--- src/rtl/wb_pkg.sv ---
// Shared definitions for the write-back writer: register/data widths and
// the write-request record used by both the pipeline and multiply/divide paths.
package wb_pkg;

    localparam int REG_AW = 5;
    localparam int DATA_W = 32;

    typedef struct packed {
        logic [REG_AW-1:0] wa;
        logic [DATA_W-1:0] wd;
        logic [DATA_W-1:0] pc;
    } wb_req_t;

    function automatic wb_req_t wb_req(input logic [REG_AW-1:0] wa,
                                       input logic [DATA_W-1:0] wd,
                                       input logic [DATA_W-1:0] pc);
        wb_req_t r;
        r.wa = wa;
        r.wd = wd;
        r.pc = pc;
        return r;
    endfunction

endpackage

--- src/rtl/wb_fifo.sv ---
// Multiply/divide result buffer: power-of-two FIFO exposing every slot and its
// valid bit so the writer can flag pending destinations to the hazard unit.
module wb_fifo
    import wb_pkg::*;
#(
    parameter int DEPTH = 2
) (
    input  logic                   clk,
    input  logic                   reset,
    input  logic                   push_i,
    input  logic                   pop_i,
    input  wb_req_t                din_i,
    output wb_req_t                head_o,
    output logic                   full_o,
    output logic                   empty_o,
    output wb_req_t [DEPTH-1:0]    ent_o,
    output logic    [DEPTH-1:0]    ent_valid_o
);

    localparam int PW = (DEPTH > 1) ? $clog2(DEPTH) : 1;
    localparam int CW = $clog2(DEPTH + 1);

    wb_req_t [DEPTH-1:0] mem_q;
    logic    [DEPTH-1:0] valid_q;
    logic    [PW-1:0]    wr_ptr_q;
    logic    [PW-1:0]    rd_ptr_q;
    logic    [CW-1:0]    count_q;
    logic                do_push;
    logic                do_pop;

    assign full_o      = (count_q == CW'(DEPTH));
    assign empty_o     = (count_q == '0);
    assign do_push     = push_i && !full_o;
    assign do_pop      = pop_i && !empty_o;
    assign head_o      = mem_q[rd_ptr_q];
    assign ent_o       = mem_q;
    assign ent_valid_o = valid_q;

    // Pointers wrap naturally because DEPTH is a power of two.
    always_ff @(posedge clk or posedge reset) begin
        if (reset) begin
            mem_q    <= '0;
            valid_q  <= '0;
            wr_ptr_q <= '0;
            rd_ptr_q <= '0;
            count_q  <= '0;
        end else begin
            if (do_push) begin
                mem_q[wr_ptr_q]   <= din_i;
                valid_q[wr_ptr_q] <= 1'b1;
                wr_ptr_q          <= wr_ptr_q + PW'(1);
            end
            if (do_pop) begin
                valid_q[rd_ptr_q] <= 1'b0;
                rd_ptr_q          <= rd_ptr_q + PW'(1);
            end
            case ({do_push, do_pop})
                2'b10:   count_q <= count_q + CW'(1);
                2'b01:   count_q <= count_q - CW'(1);
                default: count_q <= count_q;
            endcase
        end
    end

endmodule

--- src/rtl/wb_writer.sv ---
// Register-file write arbiter: pipeline writes always win, buffered mul/div
// results drain in idle slots. Define WB_TRACE_EN to print each committed write.
module wb_writer
    import wb_pkg::*;
#(
    parameter int MD_DEPTH = 2
) (
    input  logic              clk,
    input  logic              reset,
    input  logic              p_valid,
    input  logic              p_we,
    input  logic [REG_AW-1:0] p_wa,
    input  logic [DATA_W-1:0] p_wd,
    input  logic [DATA_W-1:0] p_pc,
    input  logic              m_valid,
    output logic              m_ready,
    input  logic [REG_AW-1:0] m_wa,
    input  logic [DATA_W-1:0] m_wd,
    input  logic [DATA_W-1:0] m_pc,
    output logic              RegWrite,
    output logic [REG_AW-1:0] WA,
    output logic [DATA_W-1:0] WD,
    output logic [DATA_W-1:0] WPC,
    input  logic [REG_AW-1:0] ra1,
    input  logic [REG_AW-1:0] ra2,
    output logic              pend1,
    output logic              pend2,
    output logic              md_busy
);

    logic                   p_elig;
    logic                   md_push;
    logic                   md_pop;
    wb_req_t                md_head;
    logic                   md_full;
    logic                   md_empty;
    wb_req_t [MD_DEPTH-1:0] md_ent;
    logic    [MD_DEPTH-1:0] md_ent_valid;

    logic                   we_d, we_q;
    wb_req_t                req_d, req_q;

    assign p_elig  = p_valid && p_we && (p_wa != '0);
    // m_ready depends only on the registered count; the fifo gates push on full too.
    assign m_ready = !md_full;
    assign md_push = m_valid && m_ready && (m_wa != '0);
    assign md_pop  = !p_elig && !md_empty;
    assign md_busy = !md_empty;

    wb_fifo #(
        .DEPTH(MD_DEPTH)
    ) u_fifo (
        .clk        (clk),
        .reset      (reset),
        .push_i     (md_push),
        .pop_i      (md_pop),
        .din_i      (wb_req(m_wa, m_wd, m_pc)),
        .head_o     (md_head),
        .full_o     (md_full),
        .empty_o    (md_empty),
        .ent_o      (md_ent),
        .ent_valid_o(md_ent_valid)
    );

    always_comb begin
        we_d  = 1'b0;
        req_d = '0;
        if (p_elig) begin
            we_d  = 1'b1;
            req_d = wb_req(p_wa, p_wd, p_pc);
        end else if (!md_empty) begin
            we_d  = 1'b1;
            req_d = md_head;
        end
    end

    always_ff @(posedge clk or posedge reset) begin
        if (reset) begin
            we_q  <= 1'b0;
            req_q <= '0;
        end else begin
            we_q  <= we_d;
            req_q <= req_d;
        end
    end

    assign RegWrite = we_q;
    assign WA       = req_q.wa;
    assign WD       = req_q.wd;
    assign WPC      = req_q.pc;

    always_comb begin
        pend1 = 1'b0;
        pend2 = 1'b0;
        for (int i = 0; i < MD_DEPTH; i++) begin
            if (md_ent_valid[i] && (ra1 != '0) && (md_ent[i].wa == ra1)) pend1 = 1'b1;
            if (md_ent_valid[i] && (ra2 != '0) && (md_ent[i].wa == ra2)) pend2 = 1'b1;
        end
    end

`ifdef WB_TRACE_EN
    always @(posedge clk) begin
        if (!reset && RegWrite)
            $display("%0t@%08h: $%0d <= %08h", $time, WPC, WA, WD);
    end
`else
`endif

endmodule

--- config.mk ---
export PLATFORM = ihp-sg13g2
export DESIGN_NAME = wb_writer
export DESIGN_NICKNAME = d
export VERILOG_FILES = /design/src/rtl/wb_pkg.sv /design/src/rtl/wb_fifo.sv /design/src/rtl/wb_writer.sv
export SDC_FILE = /design/constraint.sdc
export NUM_CORES = 1
export LEC_CHECK = 0
export ABC_AREA = 1
export BUFFER_PORTS_ARGS = -buffer_cell sg13g2_buf_1
export CAP_MARGIN = 25
export CORE_MARGIN = 22
export CORE_UTILIZATION = 25
export DETAILED_ROUTE_END_ITERATION = 7
export PLACE_DENSITY = 0.54
export SYNTH_ARGS = -nofsm -noshare
export SYNTH_HDL_FRONTEND = slang
export SYNTH_SLANG_ARGS = --single-unit
--- constraint.sdc ---
create_clock -name clk -period 14.5 [get_ports clk]
set_clock_uncertainty 0.1 [all_clocks]
set_input_delay 3.625 -clock clk [delete_from_list [all_inputs] [get_ports clk]]
set_output_delay 3.625 -clock clk [all_outputs]
set_load 0.02 [all_outputs]
--- ihp-sg13g2_excerpts/config.mk ---
# Some lines of ihp-sg13g2/config.mk
# A value set with ?= is a default, which the design's own settings replace.
export DONT_USE_CELLS += \
sg13g2_lgcp_1 \
sg13g2_sighold \
sg13g2_slgcp_1 \
sg13g2_dfrbp_2
export CORE_MARGIN ?= 17.5
export PLACE_DENSITY ?= 0.65
export MIN_ROUTING_LAYER    ?= Metal2
export MAX_ROUTING_LAYER    ?= Metal5
--- ihp-sg13g2_excerpts/tech.lef ---
# Some lines of ihp-sg13g2/lef/sg13g2_tech.lef
LAYER Metal1
  TYPE ROUTING ;
  DIRECTION HORIZONTAL ;
  PITCH 0.42 ;
  WIDTH 0.16 ;
END Metal1
LAYER Metal2
  TYPE ROUTING ;
  DIRECTION VERTICAL ;
  PITCH 0.48 ;
  WIDTH 0.20 ;
END Metal2
LAYER Metal3
  TYPE ROUTING ;
  DIRECTION HORIZONTAL ;
  PITCH 0.42 ;
  WIDTH 0.20 ;
END Metal3
LAYER Metal4
  TYPE ROUTING ;
  DIRECTION VERTICAL ;
  PITCH 0.48 ;
  WIDTH 0.20 ;
END Metal4
LAYER Metal5
  TYPE ROUTING ;
  DIRECTION HORIZONTAL ;
  PITCH 0.42 ;
  WIDTH 0.20 ;
END Metal5
# Some lines of ihp-sg13g2/lef/sg13g2_stdcell.lef
SITE CoreSite
  CLASS CORE ;
  SIZE 0.48 BY 3.78 ;
END CoreSite
--- ihp-sg13g2_excerpts/setRC.tcl ---
# Some lines of ihp-sg13g2/setRC.tcl
# Resistance in kohm and capacitance in pF, per um of wire. Final timing uses extracted values instead.
set_layer_rc -layer Metal2 -resistance 2.53519E-03 -capacitance 1.69121E-04
set_layer_rc -layer Metal3 -resistance 1.54329E-03 -capacitance 1.82832E-04
set_layer_rc -layer Metal4 -resistance 6.31424E-04 -capacitance 1.66454E-04
set_layer_rc -layer Metal5 -resistance 6.84051E-04 -capacitance 8.57431E-05
set_wire_rc -signal -resistance 2.07259E-03 -capacitance 1.73072E-04
set_wire_rc -clock -resistance 2.48603E-03 -capacitance 1.44812E-04
--- ihp-sg13g2_excerpts/cells.lib ---
/* An excerpt, not the whole library; the values are those that the flow read. Cells: for some kinds
   of gate, the type with the most instances after synthesis of run 1. It also covers part of the
   worst setup path after layout of run 1. Some of that path's arcs have their delay table, with
   only the index points near the path's slews and loads. Where several tables fit an arc's edges,
   the slowest sets its delay; tables that set no delay on this path are left out. Further tables
   are examples, with their first few index points only. Other cells, attributes and tables are
   omitted. */
/* ihp-sg13g2/lib/sg13g2_stdcell_typ_1p20V_25C.lib */
library (sg13g2_stdcell_typ_1p20V_25C) {
  delay_model : table_lookup;
  capacitive_load_unit (1,pf);
  leakage_power_unit : "1pW";
  time_unit : "1ns";
  voltage_unit : "1V";
  input_threshold_pct_fall : 50;
  input_threshold_pct_rise : 50;
  nom_temperature : 25;
  nom_voltage : 1.2;
  output_threshold_pct_fall : 50;
  output_threshold_pct_rise : 50;
  slew_lower_threshold_pct_fall : 20;
  slew_lower_threshold_pct_rise : 20;
  slew_upper_threshold_pct_fall : 80;
  slew_upper_threshold_pct_rise : 80;
  operating_conditions (sg13g2_stdcell_typ_1p20V_25C) {
    process : 1;
    temperature : 25;
    voltage : 1.2;
  }
  power_lut_template (POWER_7x7ds1) {
    variable_1 : input_transition_time;
    variable_2 : total_output_net_capacitance;
  }
  lu_table_template (TIMING_DELAY_7x7ds1) {
    variable_1 : input_net_transition;
    variable_2 : total_output_net_capacitance;
  }
  power_lut_template (passive_POWER_7x1ds1) {
    variable_1 : input_transition_time;
  }
  cell (sg13g2_a22oi_1) {
    area : 10.8486;
    pin (Y) {
      direction : "output";
      function : "!((A1*A2)+(B1*B2))";
      max_capacitance : 0.3;
      timing () {
        related_pin : "B2";
        timing_sense : negative_unate;
        timing_type : combinational;
        when : "(A1 * !A2)";
        cell_rise (TIMING_DELAY_7x7ds1) {
          index_1 ("0.0186, 0.0966");
          index_2 ("0.001, 0.0234");
          values ( \
            "0.0488768, 0.181292", \
            "0.0767183, 0.216653" \
          );
        }
      }
    }
    pin (A1) {
      direction : "input";
      capacitance : 0.00310361;
    }
    pin (A2) {
      direction : "input";
      capacitance : 0.00309569;
    }
    pin (B1) {
      direction : "input";
      capacitance : 0.00303787;
    }
    pin (B2) {
      direction : "input";
      capacitance : 0.00301539;
    }
  }
  cell (sg13g2_buf_1) {
    area : 7.2576;
    pin (X) {
      direction : "output";
      function : "A";
      max_capacitance : 0.3;
      timing () {
        related_pin : "A";
        timing_sense : positive_unate;
        timing_type : combinational;
        cell_rise (TIMING_DELAY_7x7ds1) {
          index_1 ("0.0186, 0.0966, 0.174");
          index_2 ("0.0234, 0.039, 0.0648");
          values ( \
            "0.115315, 0.158891, 0.230819", \
            "0.149228, 0.192875, 0.26469", \
            "0.170779, 0.214343, 0.286279" \
          );
        }
        cell_fall (TIMING_DELAY_7x7ds1) {
          index_1 ("0.0186, 0.0966");
          index_2 ("0.001, 0.0234, 0.039");
          values ( \
            "0.0526983, 0.107891, 0.142774", \
            "0.0854813, 0.142136, 0.177085" \
          );
        }
      }
    }
    pin (A) {
      direction : "input";
      capacitance : 0.00226339;
    }
  }
  cell (sg13g2_buf_8) {
    area : 23.5872;
    cell_leakage_power : 692.69;
    pin (X) {
      direction : "output";
      function : "A";
      max_capacitance : 2.4;
    }
    pin (A) {
      direction : "input";
      capacitance : 0.00856578;
    }
  }
  cell (sg13g2_dfrbpq_1) {
    area : 48.9888;
    cell_leakage_power : 510.516;
    pin (Q) {
      direction : "output";
      function : "IQ";
      max_capacitance : 0.3;
    }
    pin (CLK) {
      direction : "input";
      capacitance : 0.00276968;
      internal_power () {
        rise_power (passive_POWER_7x1ds1) {
          index_1 ("0.0186, 0.0966");
          values ( \
            "0.0110468, 0.0106605" \
          );
        }
      }
    }
    pin (D) {
      direction : "input";
      capacitance : 0.00141962;
    }
    pin (RESET_B) {
      direction : "input";
      capacitance : 0.00508666;
    }
    ff (IQ,IQN) {
      clear : "RESET_B'";
      clocked_on : "CLK";
      next_state : "D";
    }
  }
  cell (sg13g2_inv_1) {
    area : 5.4432;
    cell_leakage_power : 63.0032;
    pin (Y) {
      direction : "output";
      function : "!(A)";
      max_capacitance : 0.3;
      timing () {
        related_pin : "A";
        timing_sense : negative_unate;
        timing_type : combinational;
        cell_rise (TIMING_DELAY_7x7ds1) {
          index_1 ("0.0186, 0.0966");
          index_2 ("0.001, 0.0234");
          values ( \
            "0.0205647, 0.0848969", \
            "0.0398334, 0.127379" \
          );
        }
      }
    }
    pin (A) {
      direction : "input";
      capacitance : 0.00286745;
    }
  }
  cell (sg13g2_nand2_1) {
    area : 7.2576;
    cell_leakage_power : 81.2456;
    pin (Y) {
      direction : "output";
      function : "!(A*B)";
      max_capacitance : 0.3;
      internal_power () {
        related_pin : "B";
        rise_power (POWER_7x7ds1) {
          index_1 ("0.0186, 0.0966, 0.174");
          index_2 ("0.001, 0.0234, 0.039");
          values ( \
            "0.00191815, 0.00206323, 0.00203896", \
            "0.00176814, 0.00192937, 0.00193448", \
            "0.00188254, 0.00186873, 0.00190522" \
          );
        }
      }
    }
    pin (A) {
      direction : "input";
      capacitance : 0.00288593;
    }
    pin (B) {
      direction : "input";
      capacitance : 0.00297812;
    }
  }
  cell (sg13g2_nand4_1) {
    area : 10.8864;
    pin (Y) {
      direction : "output";
      function : "!(A*B*C*D)";
      max_capacitance : 0.3;
      timing () {
        related_pin : "C";
        timing_sense : negative_unate;
        timing_type : combinational;
        cell_fall (TIMING_DELAY_7x7ds1) {
          index_1 ("0.0966, 0.174");
          index_2 ("0.001, 0.0234");
          values ( \
            "0.10484, 0.287102", \
            "0.122763, 0.31317" \
          );
        }
      }
    }
    pin (A) {
      direction : "input";
      capacitance : 0.00287103;
    }
    pin (B) {
      direction : "input";
      capacitance : 0.00301034;
    }
    pin (C) {
      direction : "input";
      capacitance : 0.00302907;
    }
    pin (D) {
      direction : "input";
      capacitance : 0.00299934;
    }
  }
  cell (sg13g2_nor2_1) {
    area : 7.2576;
    pin (Y) {
      direction : "output";
      function : "!(A+B)";
      max_capacitance : 0.3;
      timing () {
        related_pin : "B";
        timing_sense : negative_unate;
        timing_type : combinational;
        cell_fall (TIMING_DELAY_7x7ds1) {
          index_1 ("0.0186, 0.0966");
          index_2 ("0.001, 0.0234");
          values ( \
            "0.0219387, 0.0737406", \
            "0.0431965, 0.119781" \
          );
        }
      }
    }
    pin (A) {
      direction : "input";
      capacitance : 0.00304068;
    }
    pin (B) {
      direction : "input";
      capacitance : 0.00291906;
    }
  }
  cell (sg13g2_nor3_1) {
    area : 9.072;
    pin (Y) {
      direction : "output";
      function : "!(A+B+C)";
      max_capacitance : 0.3;
      timing () {
        related_pin : "A";
        timing_sense : negative_unate;
        timing_type : combinational;
        cell_rise (TIMING_DELAY_7x7ds1) {
          index_1 ("0.0186, 0.0966, 0.174");
          index_2 ("0.001, 0.0234, 0.039");
          values ( \
            "0.0767666, 0.275602, 0.412142", \
            "0.10234, 0.302984, 0.439952", \
            "0.117871, 0.324683, 0.461865" \
          );
        }
      }
    }
    pin (A) {
      direction : "input";
      capacitance : 0.00301098;
    }
    pin (B) {
      direction : "input";
      capacitance : 0.00302226;
    }
    pin (C) {
      direction : "input";
      capacitance : 0.00289876;
    }
  }
  cell (sg13g2_o21ai_1) {
    area : 9.072;
    cell_leakage_power : 126.64;
    pin (Y) {
      direction : "output";
      function : "!((A1+A2)*B1)";
      max_capacitance : 0.3;
    }
    pin (A1) {
      direction : "input";
      capacitance : 0.00337155;
    }
    pin (A2) {
      direction : "input";
      capacitance : 0.0033406;
    }
    pin (B1) {
      direction : "input";
      capacitance : 0.00320963;
    }
  }
}
# Cells and area after synthesis of run 1, for the excerpt's cell types
# synth_cell_usage
cell,count,total_area_um2
nand2_1,218,1582.2
dfrbpq_1,214,10483.6
o21ai_1,141,1279.2
inv_1,84,457.2
buf_8,26,613.3
nor2_1,8,58.1
buf_1,6,43.5
nand4_1,4,43.5
a22oi_1,4,43.4
nor3_1,3,27.2
types not in the excerpt (17),274,3434.7
all cells,982,18065.8

# Worst setup path after layout of run 1, arc by arc
# With extracted wires. A load is pins plus wire; the timer also models wire resistance, so a delay can differ from the table's value at that load.
# layout_path_start
kind,input -> output
input_arrival_ns,3.6250
# layout_path_arcs
cell,arc,edge_in_out,wire_delay_in_ns,in_slew_ns,fanout,load_cap_pF,cell_delay_ns,out_arrival_ns
buf_1,A -> X,fall -> fall,0.0000,0.0001,4,0.0204,0.0922,3.7173
inv_1,A -> Y,fall -> rise,0.0002,0.0708,1,0.0041,0.0444,3.7619
nor2_1,B -> Y,rise -> fall,0.0000,0.0343,1,0.0038,0.0333,3.7952
nor3_1,A -> Y,fall -> rise,0.0000,0.0496,1,0.0052,0.1238,3.9191
nand4_1,C -> Y,rise -> fall,0.0000,0.1034,1,0.0044,0.1340,4.0532
a22oi_1,B2 -> Y,fall -> rise,0.0000,0.0935,1,0.0052,0.1019,4.1551
buf_1,A -> X,rise -> rise,0.0001,0.0912,1,0.0261,0.1541,4.3093
# layout_capture
arrival_ns,4.3096
required_time_ns,10.7750
slack_ns,6.4654

==> impl_results.md, run 1 <==
* Largest net degree at the start of global routing at 9
* RD Place Congestion at between 0.5 and 0.6
* Die W at 313 um
* First-pass GRT wire length at 58.4 mm
* Crit. Startpoint: ra1[3]
* Post-Synthesis Cell Area at 18100 um^2
* Tmin final at ~8000 ps
* Fill cells at approximately 4800
* Worst skew pair latency at 320 ps
* LEAKAGE at ~3300 nW
* CTS tree: built
* Post-DP HPWL at 31.4 mm
* Unrepaired setup endpoints after global routing: false
* Tcrit/Tclk final at approximately 55%
* Non-filler instance count after layout at between 1000 and 1500
* Critical path type: in -> out
* Crit path cell chain: buf_1, inv_1, nor2_1, nor3_1, nand4_1, a22oi_1, buf_1
* Pre-CTS setup slack at around 6400 ps
* Power density over the cells at between 100 and 150 nW/um^2
* Hold-fix buffers at CTS at 0
* Max_cap viols at 0
* Crit path required time at between 10000 and 15000 ps
* Ant. Diodes at 0
* Drt pass-1 iters at 4
* Cells after synthesis at roughly 980
* Final critical-path setup slack at about 6500 ps
* Post-synthesis cell type count at 27
* Fin Hold WS at roughly 200 ps
* Num CTS Buffers at 32
* Synthesis-to-finish area growth at 13.2%
* Worst setup EP type: output pin
* Post-CTS Setup Inserts at 0
* Clk buf depth at 3
* Initial drt markers at approximately 180
* Synth warn at 1
* Initial antenna violation count at 1
* Avg Cell Area, Syn at between 15 and 20 um^2
* Storage element area at 10500 um^2
* Worst R2R Path Depth at 10
* Die Area at ~98000 um^2
* Reg2Reg Setup Slack at roughly 12000 ps
* H-Tree Level Count at 2
* Initial Util at about a quarter
* Die Span Y at between 300 and 400 um
* Number of synthesized register bits at between 200 and 250
* Max Transition Viols Final at 0
* Max-slew headroom at around nine tenths
* Worst path slowest cell: buf_1
* R2r startpoint: u_fifo.count_q[0]
* Antenna Nets Post-Route at 0
* R2r endpoint: WD[9]
* Final setup fails at 0
* Multi-input logic area at 5640 um^2
* Design Area, Final at ~20000 um^2
* CTS Sinks at 214
* Setup TNS at 0 ps
* Hold Vio Cnt, Final at 0
* Share of post-route cells with drive strength above 1 at between 10% and 20%
* I/O Buffers at 226
* Via/cell ratio at between 5 and 6
* CP dominant cell by count: buf_1
* Startpoint class of the critical path: primary input
* Fmax at between 100 and 150 MHz
* Total gr overflow at 0
* Core area at around 70000 um^2
* Io pins at around 230
* Worst Max-Slew Pin Slew at 285 ps
* Crit path capture: pend1
* Routed WL per cell at between 30 and 40 um
* Max-fanout violation count at 0
* Total GRT Usage at between 5 and 6%
* DRT Wirelength at about 40 mm
* Post-Place Cell Area at about 19000 um^2
* DRC errors left at 0
* Resize count post-CTS at 0
* Routed via count at around 7300
* Final Util at around 29%
* Nets at 1450
* Status: finished, final reports clean
* Register area share after synthesis at 58.0%
* Placed Cells at ~1300
* Max IR drop VDD at ~0.0044 V
* Clock root buffer: buf_8
* Hold WC Path Type: reg -> reg
* Overall power at about 2.3 mW
* Synth Net Count at approximately 1100
* Worst EP arrival at about 4300 ps
* Well Taps at 0
* Critical path's largest stage delay at around 150 ps
* HP Start: u_fifo.ent_o[61]
* Vias in the first global route at roughly 8000
* Reg clk slew, reported paths at approximately 30 ps
* Cell Rows at 70
* Crit path max fanout at 4
==> power by group <==
part / switching, mW / total, mW / internal [mW]
logic: 0.314 / 0.481 / 0.167
registers: 0.104 / 1.29 / 1.19
clock network: 0.176 / 0.483 / 0.305
==> kinds of logic after synthesis <==
| kind of cell | after synthesis | synth area share, % |
|---|---|---|
| xor gates and xnor gates | 14 | 1.12 |
| and+or+nand+nor | 462 | 22.5 |
| AOI/OAI and AO/OA | 150 | 7.57 |
| buffers and inverters | 142 | 10.8 |
| DFF | 214 | 58.0 |
==> worst min path at each step <==
stage	to	slack (ps)	depth (start not counted)
final	u_fifo.ent_o[61]	200	2
after global routing	u_fifo.ent_o[23]	210	2
after CTS	u_fifo.ent_o[61]	200	2
after detailed placement	u_fifo.ent_o[61]	190	2
after global placement	u_fifo.ent_o[53]	190	2
after floorplan	u_fifo.ent_o[101]	180	2
==> sequential cells by signal (all words and copies together), names as in the netlist <==
name,cells
WPC,32
u_fifo.ent_o,138
RegWrite,1
u_fifo.rd_ptr_q,1
u_fifo.wr_ptr_q,1
WA,5
u_fifo.count_q,2
WD,32
u_fifo.ent_valid_o,2
==> cell type report <==
class | count | area share, %
sequential | 214 | 51.3
multi-input combinational | 626 | 27.6
timing repair buffer | 335 | 11.9
inverter | 88 | 2.43
clock buffer | 33 | 6.79
clock inverter | 1 | 0.0355
==> routing by layer <==
metal | global-route usage (%) | wire length (um)
Metal4 | 0.0306 | 269
Metal2 | 11.8 | 20100
Metal3 | 9.19 | 18900
Metal5 | 0 | 0
==> cells in the final DEF (no fill, tap or decap) <==
cell type / Yosys / final
nand4_1: 4 / 4
a21oi_1: 5 / 5
o21ai_1: 141 / 141
xor2_1: 5 / 5
nor2b_1: 3 / 3
inv_4: 3 / 3
and2_1: 1 / 1
nand2_2: 143 / 143
nor2b_2: 1 / 1
nand3_1: 73 / 73
xnor2_1: 9 / 9
dfrbpq_1: 214 / 214
nor3_1: 3 / 3
buf_1: 6 / 335
inv_2: 1 / 2
a22oi_1: 4 / 4
inv_1: 84 / 84
nand2b_1: 2 / 2
nor4_1: 2 / 2
buf_8: 26 / 5
nor2_2: 3 / 3
buf_16: 16 / 28
nand2_1: 218 / 218
nor2_1: 8 / 8
nand2b_2: 1 / 1
==> cells in the mapped netlist <==
master	n	area (um^2)
nand2_1	218	1580
dfrbpq_1	214	10500
nand2_2	143	1560
o21ai_1	141	1280
inv_1	84	457
nand3_1	73	662
buf_8	26	613
buf_16	16	726
xnor2_1	9	131
nor2_1	8	58.1
buf_1	6	43.5
a21oi_1	5	45.4
xor2_1	5	72.6
a22oi_1	4	43.4
buf_2	4	36.3
nand4_1	4	43.5
inv_4	3	32.7
nor2_2	3	32.7
nor2b_1	3	27.2
nor3_1	3	27.2
buf_4	2	29.0
nand2b_1	2	18.1
nor4_1	2	21.8
and2_1	1	9.07
inv_2	1	7.26
nand2b_2	1	14.5
nor2b_2	1	12.7
==> critical path, delay by kind of cell <==
family                 cells  cell delay [ps]
and+or+nand+nor            3              280
AOI/OAI and AO/OA          1              100
buffers and inverters      3              280
Note: power is estimated with default switching activity, not from simulation.
==> run 2, diff against run 1 <==
Clock period 14.5 ns to 7.85 ns, I/O delays scaled along.
==> impl_results.md, run 2 (same netlist as run 1, synthesis figures left out) <==
* Total gr overflow at 0 (unchanged)
* Initial drt markers at 279 (+53%)
* Io pins at 227 (unchanged)
* Non-filler instance count after layout at 1294 (-0.23%)
* Reg clk slew, reported paths at 30 ps (about the same)
* Well Taps at 0 (unchanged)
* Multi-input logic area at 5640 um^2 (unchanged)
* Total GRT Usage at 5.18% (-0.018 points)
* Worst EP arrival at 2670 ps (-1640 ps)
* DRC errors left at 0 (unchanged)
* Die W at 313 um (unchanged)
* Pre-CTS setup slack at 3110 ps (-3320 ps)
* Top cell family by delay on the critical path: buffers and inverters
* Resize count post-CTS at 0 (unchanged)
* Placed Cells at 1260 (-0.24%)
* Critical path type: in -> out
* Initial Util at 25.4% (unchanged)
* Power density over the cells at 204 nW/um^2 (+85%)
* Vias in the first global route at 8158 (+0.95%)
* Worst path slowest cell: buf_1
* Clock root buffer: buf_8
* Startpoint class of the critical path: primary input
* RD Place Congestion at 0.561 (+0.23%)
* Crit path max fanout at 4 (unchanged)
* Most frequent cells in the layout: buf_1 (332), nand2_1 (218), dfrbpq_1 (214)
* CP dominant cell by count: buf_1
* Routed via count at 7319 (-0.055%)
* Clk buf depth at 3 (unchanged)
* Hold WC Path Type: reg -> reg
* Critical path's largest stage delay at 170 ps (+20 ps)
* Max-fanout violation count at 0 (unchanged)
* Worst setup EP type: output pin
* Post-CTS Setup Inserts at 0 (unchanged)
* Fmax at between 200 and 250 MHz
* Tcrit/Tclk final at between 60% and 70%
* Design Area, Final at 20400 um^2 (-0.11%)
* Via/cell ratio at 5.66 (+0.18%)
* Max-slew headroom at 87.6% (-1.0 points)
* DRT Wirelength at 38.9 mm (-0.90%)
* Max IR drop VDD at 0.00485 V (+11%)
* Initial antenna violation count at 1 (unchanged)
* Fin Hold WS at 195 ps (-1.10 ps)
* Crit path required time at 5790 ps (-4980 ps)
* Hold Vio Cnt, Final at 0 (unchanged)
* Largest net degree at the start of global routing at 9 (unchanged)
* Status: finished, final reports clean
* Final setup fails at 0 (unchanged)
* Final Util at 28.8% (-0.031 points)
* Setup TNS at 0 ps (unchanged)
* Antenna Nets Post-Route at 0 (unchanged)
* First-pass GRT wire length at 58.2 mm (-0.42%)
* Synthesis-to-finish area growth at 13.0%
* Hold-fix buffers at CTS at 0 (unchanged)
* Die Span Y at 313 um (unchanged)
* CTS Sinks at 214 (unchanged)
* Worst skew pair latency at 320 ps (about the same)
* Commonest non-fill, non-tap cell in the layout: buf_1
* Worst Max-Slew Pin Slew at 310 ps (+25.2 ps)
* Cell Rows at 70 (unchanged)
* Ant. Diodes at 0 (unchanged)
* CTS tree: built
* Fill cells at 4830 (+1.1%)
* I/O Buffers at 226 (unchanged)
* H-Tree Level Count at 2 (unchanged)
* Tmin final at 4740 ps
* Drt pass-1 iters at 4 (unchanged)
* Final critical-path setup slack at 3110 ps (-3350 ps)
* Storage element area at 10500 um^2 (unchanged)
* LEAKAGE at 3250 nW (-0.24%)
* Max_cap viols at 0 (unchanged)
* Nets at 1447 (-0.21%)
* Max FFs per register at 138 (unchanged)
* Crit path cell chain: buf_1, inv_1, o21ai_1, a21oi_1, nand4_1, a22oi_1, buf_1
* Max Transition Viols Final at 0 (unchanged)
* Post-DP HPWL at 31.3 mm (-0.38%)
* Die Area at 97900 um^2 (unchanged)
* Overall power at 4.16 mW (+85%)
* WP buf/inv at 3 (unchanged)
* Num CTS Buffers at 32 (unchanged)
* Routed WL per cell at 30.1 um (-0.67%)
* Share of post-route cells with drive strength above 1 at 14.4% (+0.033 points)
* Core area at 71000 um^2 (unchanged)
* Post-Place Cell Area at 19000 um^2 (-0.11%)
* Unrepaired setup endpoints after global routing: false
==> run 2: per-layer routing <==
layer   share of wire, %  routed length (um)  up-vias  track usage [%]
Metal1                 -                   -     3923                -
Metal5                 0                   0        -                0
Metal2                51               19800     3350             11.8
Metal4              0.76                 296        0           0.0611
Metal3                48               18800       46             9.10
==> run 2: area by class of cell <==
type,instances,share of cell area (%)
Inverter,88,2.43
Sequential cell,214,51.3
Clock inverter,1,0.0355
Multi-Input combinational cell,626,27.6
Timing Repair Buffer,332,11.8
Clock buffer,33,6.80
==> run 2: worst min-delay path, cell delays in order (launching register included) <==
cell and delay (ps):
dfrbpq_1 180, nand2_1 40, o21ai_1 40
==> run 2: power breakdown <==
group	internal [mW]	total, mW	switching [mW]
Sequential	2.19	2.39	0.195
Clock	0.562	0.888	0.322
Combinational	0.307	0.887	0.580
==> run 2: worst paths after layout <==
path | start | end | slack [ps] | cells after the start
hold / removal | u_fifo.ent_o[77] | u_fifo.ent_o[77] | 190 | 2
max in group asynchronous | reset | WA[0] | 4490 | 7
hold reg to reg | u_fifo.ent_o[77] | u_fifo.ent_o[77] | 190 | 2
min in group asynchronous | reset | u_fifo.ent_o[69] | 1880 | 2
setup reg to reg | u_fifo.count_q[0] | WD[14] | 5770 | 10
setup / recovery | ra2[2] | pend2 | 3110 | 7
==> run 3, diff against run 2 <==
Clock period 7.85 ns to 4.87 ns, I/O delays scaled along.
==> impl_results.md, run 3 (same netlist as run 1, synthesis figures left out) <==
* Status: finished, final reports clean
* Die Area at 97900 um^2 (unchanged)
* Routed WL per cell at 30.5 um (+1.4%)
* Reg clk slew, reported paths at 30 ps (about the same)
* Max-slew headroom at 86.9% (-0.74 points)
* Hold EP: u_fifo.ent_o[55]
* Worst skew pair latency at 320 ps (about the same)
* Final critical-path setup slack at 1600 ps (-1510 ps)
* CTS Sinks at 214 (unchanged)
* Hold-fix buffers at CTS at 0 (unchanged)
* Max-fanout violation count at 0 (unchanged)
* R2r endpoint: WD[13]
* Clock root buffer: buf_8
* First-pass GRT wire length at 58.9 mm (+1.2%)
* Power density over the cells at 328 nW/um^2 (+61%)
* Initial Util at 25.4% (unchanged)
* Num CTS Buffers at 32 (unchanged)
* Fmax at ~300 MHz
* Tmin final at 3270 ps
* Drt pass-1 iters at 4 (unchanged)
* DRC errors left at 0 (unchanged)
* Resize count post-CTS at 0 (unchanged)
* Max FFs per register at 138 (unchanged)
* Routed via count at 7297 (-0.30%)
* Largest net degree at the start of global routing at 9 (unchanged)
* R2r startpoint: u_fifo.count_q[1]
* Worst Max-Slew Pin Slew at 329 ps (+18.5 ps)
* Post-CTS Setup Inserts at 0 (unchanged)
* Worst R2R Path Depth at 9 (-1)
* DRT Wirelength at 39.6 mm (+1.8%)
* I/O Buffers at 226 (unchanged)
* Die W at 313 um (unchanged)
* Total gr overflow at 0 (unchanged)
* Max Transition Viols Final at 0 (unchanged)
* Vias in the first global route at 8034 (-1.5%)
* Nets at 1452 (+0.35%)
* Antenna Nets Post-Route at 0 (unchanged)
* Core area at 71000 um^2 (unchanged)
* Pre-CTS setup slack at 1560 ps (-1550 ps)
* Post-DP HPWL at 31.7 mm (+1.1%)
* Clk buf depth at 3 (unchanged)
* Unrepaired setup endpoints after global routing: false
* RD Place Congestion at 0.562 (+0.20%)
* Ant. Diodes at 0 (unchanged)
* Crit path max fanout at 4 (unchanged)
* Setup TNS at 0 ps (unchanged)
* Hold path depth at 2 (unchanged)
* LEAKAGE at 3260 nW (+0.19%)
* Startpoint class of the critical path: primary input
* Cell Rows at 70 (unchanged)
* Tcrit/Tclk final at approximately two thirds
* Die Span Y at 313 um (unchanged)
* Share of post-route cells with drive strength above 1 at 14.8% (+0.41 points)
* Crit path required time at 3550 ps (-2240 ps)
* Worst EP arrival at 1950 ps (-720 ps)
* Io pins at 227 (unchanged)
* Max IR drop VDD at 0.00298 V (-39%)
* Critical path type: in -> out
* Most frequent cells in the layout: buf_1 (332), nand2_1 (218), dfrbpq_1 (214)
* Commonest non-fill, non-tap cell in the layout: buf_1
* H-Tree Level Count at 2 (unchanged)
* Hold Vio Cnt, Final at 0 (unchanged)
* HP Start: u_fifo.ent_o[55]
* Total GRT Usage at 5.28% (+0.11 points)
* Final setup fails at 0 (unchanged)
* Synthesis-to-finish area growth at 13.3%
* Initial antenna violation count at 1 (unchanged)
* Reg2Reg Setup Slack at 3090 ps (-2680 ps)
* Well Taps at 0 (unchanged)
* Initial drt markers at 235 (-16%)
* Max_cap viols at 0 (unchanged)
* CTS tree: built
* Worst setup EP type: output pin
* Hold WC Path Type: reg -> reg
* Via/cell ratio at 5.62 (-0.68%)
## run 3: cell types whose count changed in the layout (fill, tap and decap cells not counted), sizes merged
cell,previous run,this run
buf,365,370
## run 3: area by class of cell
type | instances | area (um^2)
sequential | 214 | 10500
inverter | 88 | 499
multi-input combinational | 626 | 5640
clock buffer | 33 | 1390
fill | 4802 | 50500
timing repair buffer | 337 | 2460
clock inverter | 1 | 7.26
## run 3: where the power goes
group	internal [mW]	switching [mW]
Clock	0.907	0.521
Sequential	3.53	0.311
Combinational	0.500	0.936
Total	4.94	1.77
## run 3: worst max path at each step
stage / startpoint / to / slack, ps / cells past startpoint
3_3_place_gp: ra2[0] / pend2 / 1560 / 6
2_1_floorplan: reset / RegWrite / 1510 / 1
6_report: ra2[0] / pend2 / 1600 / 6
4_1_cts: ra2[0] / pend2 / 1560 / 6
5_1_grt: ra2[0] / pend2 / 1500 / 6
3_5_place_dp: ra2[0] / pend2 / 1560 / 6
## run 3: through the flow
stage / util [%] / instance area (um^2) / instances / hold WS (ps) / power (mW)
4_1_cts: 28.8 / 20500 / 1299 / 199 / 6.78
6_report: 28.8 / 20500 / 1299 / 196 / 6.71
3_3_place_gp: 26.9 / 19100 / 1265 / 187 / 5.32
5_1_grt: 28.8 / 20500 / 1299 / 203 / 7.05
2_1_floorplan: - / 18100 / 982 / 176 / 5.14
3_5_place_dp: 26.9 / 19100 / 1265 / 191 / 5.34
## run 3: critical path, stage by stage
cell,delay [ps]
buf_1,90
nor2b_1,90
nor3_1,130
nand4_1,130
a22oi_1,140
buf_1,160
## run 3: routing by layer
layer | wire, um | share of wire, % | vias to the layer above | GRT usage [%]
Metal1 | - | - | 3926 | -
Metal2 | 20000 | 50 | 3324 | 11.8
Metal3 | 19400 | 49 | 47 | 9.53
Metal4 | 222 | 0.56 | 0 | 0
Metal5 | 0 | 0 | - | 0
